## src/rtl/reg_file_param.sv

```systemverilog
// Parametrised architectural register file: three registered read ports, PC port,
// two write ports with write-first bypass, NZCV flags, and post-reset clear sequencer.
module reg_file_param #(
  parameter int unsigned DATA_W = 32,
  parameter int unsigned ADDR_W = 4,
  parameter int unsigned PC_IDX = 15
) (
  input  logic              clk,
  input  logic              rst,
  input  logic [ADDR_W-1:0] rd_addr1,
  input  logic [ADDR_W-1:0] rd_addr2,
  input  logic [ADDR_W-1:0] rd_addr3,
  output logic [DATA_W-1:0] rd_data1,
  output logic [DATA_W-1:0] rd_data2,
  output logic [DATA_W-1:0] rd_data3,
  output logic [DATA_W-1:0] pc_data,
  input  logic              wr1_en,
  input  logic [ADDR_W-1:0] wr1_addr,
  input  logic [DATA_W-1:0] wr1_data,
  input  logic              wr2_en,
  input  logic [ADDR_W-1:0] wr2_addr,
  input  logic [DATA_W-1:0] wr2_data,
  input  logic [3:0]        flag_en,
  input  logic [3:0]        flag_in,
  output logic              N,
  output logic              Z,
  output logic              C,
  output logic              V,
  output logic              busy
);

  localparam int unsigned       DEPTH    = 2 ** ADDR_W;
  localparam logic [ADDR_W:0]   CLR_LAST = (ADDR_W + 1)'(DEPTH - 1);
  localparam logic [ADDR_W-1:0] PC_ADDR  = ADDR_W'(PC_IDX);

  typedef enum logic {CLEAR, RUN} state_e;

  state_e            state_q, state_d;
  logic [ADDR_W:0]   clr_idx_q, clr_idx_d;
  logic [DATA_W-1:0] mem_q [DEPTH];
  logic [DATA_W-1:0] rd1_q, rd2_q, rd3_q, pc_q;
  logic [DATA_W-1:0] rd1_d, rd2_d, rd3_d, pc_d;
  logic [3:0]        flag_q, flag_d;

  // State register
  always_ff @(posedge clk) begin
    if (rst) begin
      state_q   <= CLEAR;
      clr_idx_q <= '0;
    end else begin
      state_q   <= state_d;
      clr_idx_q <= clr_idx_d;
    end
  end

  // Next-state logic
  always_comb begin
    state_d   = state_q;
    clr_idx_d = clr_idx_q;
    if (state_q == CLEAR) begin
      clr_idx_d = clr_idx_q + 1'b1;
      if (clr_idx_q == CLR_LAST) state_d = RUN;
    end
  end

  // Output logic
  always_comb begin
    busy = (state_q == CLEAR);
  end

  // Port 1 is assigned last so it wins a same-address double write.
  always_ff @(posedge clk) begin
    if (!rst) begin
      if (state_q == CLEAR) begin
        mem_q[clr_idx_q[ADDR_W-1:0]] <= '0;
      end else begin
        if (wr2_en) mem_q[wr2_addr] <= wr2_data;
        if (wr1_en) mem_q[wr1_addr] <= wr1_data;
      end
    end
  end

  function automatic logic [DATA_W-1:0] bypass_rd(input logic [ADDR_W-1:0] a);
    if (wr1_en && (wr1_addr == a))      return wr1_data;
    else if (wr2_en && (wr2_addr == a)) return wr2_data;
    else                                return mem_q[a];
  endfunction

  always_comb begin
    rd1_d  = '0;
    rd2_d  = '0;
    rd3_d  = '0;
    pc_d   = '0;
    flag_d = flag_q;
    if (state_q == RUN) begin
      rd1_d  = bypass_rd(rd_addr1);
      rd2_d  = bypass_rd(rd_addr2);
      rd3_d  = bypass_rd(rd_addr3);
      pc_d   = bypass_rd(PC_ADDR);
      flag_d = (flag_en & flag_in) | (~flag_en & flag_q);
    end
  end

  always_ff @(posedge clk) begin
    if (rst) begin
      rd1_q  <= '0;
      rd2_q  <= '0;
      rd3_q  <= '0;
      pc_q   <= '0;
      flag_q <= '0;
    end else begin
      rd1_q  <= rd1_d;
      rd2_q  <= rd2_d;
      rd3_q  <= rd3_d;
      pc_q   <= pc_d;
      flag_q <= flag_d;
    end
  end

  assign rd_data1 = rd1_q;
  assign rd_data2 = rd2_q;
  assign rd_data3 = rd3_q;
  assign pc_data  = pc_q;
  assign N        = flag_q[3];
  assign Z        = flag_q[2];
  assign C        = flag_q[1];
  assign V        = flag_q[0];

endmodule

```

## config.mk

```make
export PLATFORM = ihp-sg13g2
export DESIGN_NAME = reg_file_param
export DESIGN_NICKNAME = d
export VERILOG_FILES = /design/src/rtl/reg_file_param.sv
export SDC_FILE = /design/constraint.sdc
export NUM_CORES = 2
export LEC_CHECK = 0
export ABC_AREA = 1
export BUFFER_PORTS_ARGS = -buffer_cell sg13g2_buf_1
export CAP_MARGIN = 5
export CORE_MARGIN = 20
export CORE_UTILIZATION = 49
export CTS_BUF_LIST = sg13g2_buf_8
export CTS_CLUSTER_DIAMETER = 80
export DETAILED_ROUTE_END_ITERATION = 6
export PLACE_DENSITY = 0.66
export SETUP_SLACK_MARGIN = 0.5
export SYNTH_ARGS = -nofsm -noshare
export SYNTH_HDL_FRONTEND = slang
export SYNTH_SLANG_ARGS = --single-unit
```

## constraint.sdc

```tcl
create_clock -name clk -period 4.8 [get_ports clk]
set_input_delay 0.48 -clock clk [delete_from_list [all_inputs] [get_ports clk]]
set_output_delay 0.48 -clock clk [all_outputs]
set_load 0.02 [all_outputs]
```

==> flow_metrics.py <==
metrics = {
    "synth": {
        "synthTopCellsByArea": "dfrbpq_1 (36%), o21ai_1 (16%), nand2_1 (14%)",
        "syn_avg_cell_area_um2": 12.20,
        "yosysSeqAreaShare_pct": 36.36,
        "ys_warn_count": 1,
        "synth_cell_type_count": 32,
        "yosysTopAreaCell": "dfrbpq_1",
        "synthesis.area_um2": 87580,
        "ys_ff_latch": 650,
        "synth_top_area_share_pct": 36.36,
        "syn_inst": 7178,
    },
    "clock_tree": {
        "cts_resized": 0,
        "cts_hold_buf": 0,
        "htreeDepth": 4,
        "cts_root_buffer": "buf_8",
        "path_clk_slew_ns": 0.03,
        "clock-sinks": 650,
        "cts_tree": "built",
        "postCtsSetupBuffers": 0,
        "numCtsBuffers": 107,
        "clk_latency_ns": 0.43,
        "clk_path_buf_depth": 3,
    },
    "layout": {
        "layout_common_cells": "nand2_1 (1683), o21ai_1 (1553), buf_1 (1167)",
        "nets": 8393,
        "fin_util_pct": 53.66,
        "area_growth_pct": 8.585,
        "seqCellArea_um2": 31840,
        "mostFrequentLayoutCell": "nand2_1",
        "drive_above_1_share_pct": 2.774,
        "num-fill-cells": 10780,
        "postLayoutCellArea_um2": 95100,
        "multi_input_area_um2": 44080,
        "final_cells": 8328,
    },
    "drt": {
        "vias": 56410,
        "ant_nets": 0,
        "routed_wirelength_um": 301300,
        "vias_per_cell": 6.774,
        "dr.pass1.iters": 5,
        "dr.first_iter.drc_count": 5787,
        "post_drt_wl_per_cell_um": 36.18,
        "drc_errors": 0,
    },
    "hold_path": {
        "hp-class": "in2reg",
    },
    "global_route": {
        "grt_util_metal2_pct": 39.73,
        "grt_max_degree": 17,
        "grt_pass1_wl_um": 419200,
        "grt_overflow": 0,
        "antenna_found_initial": 4,
        "track_usage_pct": 17.54,
        "grt_pass1_vias": 49420,
        "grt_use_metal4_pct": 4.050,
        "globalRoute.busiestLayer": "Metal2",
        "grtUsagemetal3_pct": 27.68,
    },
    "placement": {
        "dpl-instance-area_um2": 92120,
        "hpwl_um": 245300,
        "dp_cells": 8188,
        "routabilityCongestion": 0.5770,
        "numPortBuffers": 228,
        "dp_slack_ns": 1.761,
    },
    "setup_path": {
        "worstPathCellList": "buf_1 > inv_8 > nor2_2 > nand2_2 > nor3_2 > nand2_1 > nand2_1 > buf_1 > buf_1 > buf_1 > nand2_1 > o21ai_1",
        "cp-end-kind": "register",
        "startpoint_type": "register",
        "slowest_delay_ns": 0.38,
        "cp_max_fo": 8,
        "critPathBufInv": 5,
        "arrival_ns": 3.20,
        "cp_slowest_cell": "nand2_1",
        "path_class": "reg2reg",
        "crit_required_ns": 5.08,
        "worst_path_dominant_cell_family": "simple AND/OR/NAND/NOR gates",
        "crit_top_cell": "buf_1",
    },
    "power": {
        "leakage_nw": 5431,
        "power_density_nw_per_um2": 144.4,
        "ir_worst_vdd_v": 0.006960,
        "total_power_mw": 13.73,
    },
    "sta": {
        "finalMaxSlewViolations": 0,
        "hold_viol": 0,
        "fin_crit_ns": 2.920,
        "rsz0062_at_grt": "false",
        "setup_viol": 0,
        "slew-limit-headroom_pct": 76.76,
        "timing.final.crit_share_pct": 60.83,
        "drv_fanout": 1,
        "worstMarginPinSlew_ns": 0.5826,
        "finalWorstSetupSlack_ns": 1.880,
        "setup_tns_ns": 0,
        "max_freq_mhz": 342.5,
        "finClkSkew_ns": 0.02114,
        "whs_ns": 0.2806,
    },
    "floorplan": {
        "fp.dieW_um": 462.8,
        "core_area_um2": 177200,
        "tap-cell-count": 0,
        "die_y_um": 462.8,
        "io_pins": 229,
        "rows": 111,
        "die-area_um2": 214200,
        "initial_core_util_pct": 49.42,
    },
    "run": {
        "drv_cap": 0,
    },
    "status": {
        "violations": "fanout limit",
        "run_status": "complete, but fails checks",
    },
}
==> power breakdown <==
group          internal, mW  total, mW  switching (mW)
clock network          1.85       3.44            1.58
logic                 0.608       2.03            1.42
registers              7.94       8.26           0.322
==> cell usage after synthesis (all sizes together) <==
cell,number
a21oi,898
a22oi,84
and2,15
and3,6
buf,811
dfrbpq,650
inv,528
nand2,1724
nand2b,24
nand3,556
nand3b,1
nor2,234
nor2b,43
nor3,33
o21ai,1553
tiehi,1
xnor2,7
xor2,10
==> area by class of cell <==
cell class | count | area share, %
multi-input cells | 5188 | 46.35
diodes | 1 | 0.005724
clock buffers | 119 | 2.952
inverters | 528 | 3.119
clock inverters | 20 | 0.1774
flip-flops and latches | 650 | 33.48
tie cells | 650 | 4.961
repair buffers | 1172 | 8.954
==> worst paths after layout <==
check | end | cells past startpoint | startpoint | slack (ns)
max | mem_q[3][5] | 12 | state_q | 1.88
min | flag_q[2] | 3 | flag_en[2] | 0.28
max reg2reg | mem_q[3][5] | 12 | state_q | 1.88
min reg2reg | flag_q[2] | 2 | flag_q[2] | 0.29
==> per-layer routing <==
| layer | vias to the layer above | wire length [um] | share of wire [%] |
|---|---|---|---|
| Metal5 | - | 2405 | 0.80 |
| Metal4 | 204 | 43570 | 14 |
| Metal3 | 4164 | 131100 | 43 |
| Metal2 | 26190 | 124300 | 41 |
| Metal1 | 25850 | - | - |
==> state kept, by name, indices dropped and copies added (netlist names) <==
register and cells:
mem_q 512, pc_data 32, rd_data1 32, rd_data2 32, rd_data3 32, clr_idx_q 5, flag_q 4, state_q 1
==> cell families after synthesis <==
| logic type | after synthesis | synth area share (%) |
|---|---|---|
| flops | 650 | 36.36 |
| buf+inv | 1339 | 13.31 |
| simple gates | 2636 | 23.56 |
| xor+xnor | 17 | 0.2818 |
| other cells | 1 | 0.008287 |
| compound gates | 2535 | 26.48 |
==> tightest hold or removal path, cell delays in order <==
cell     delay [ns]
buf_1          0.06
a21oi_1        0.07
nor3_1         0.04
Power figures use the tool's default switching activity.
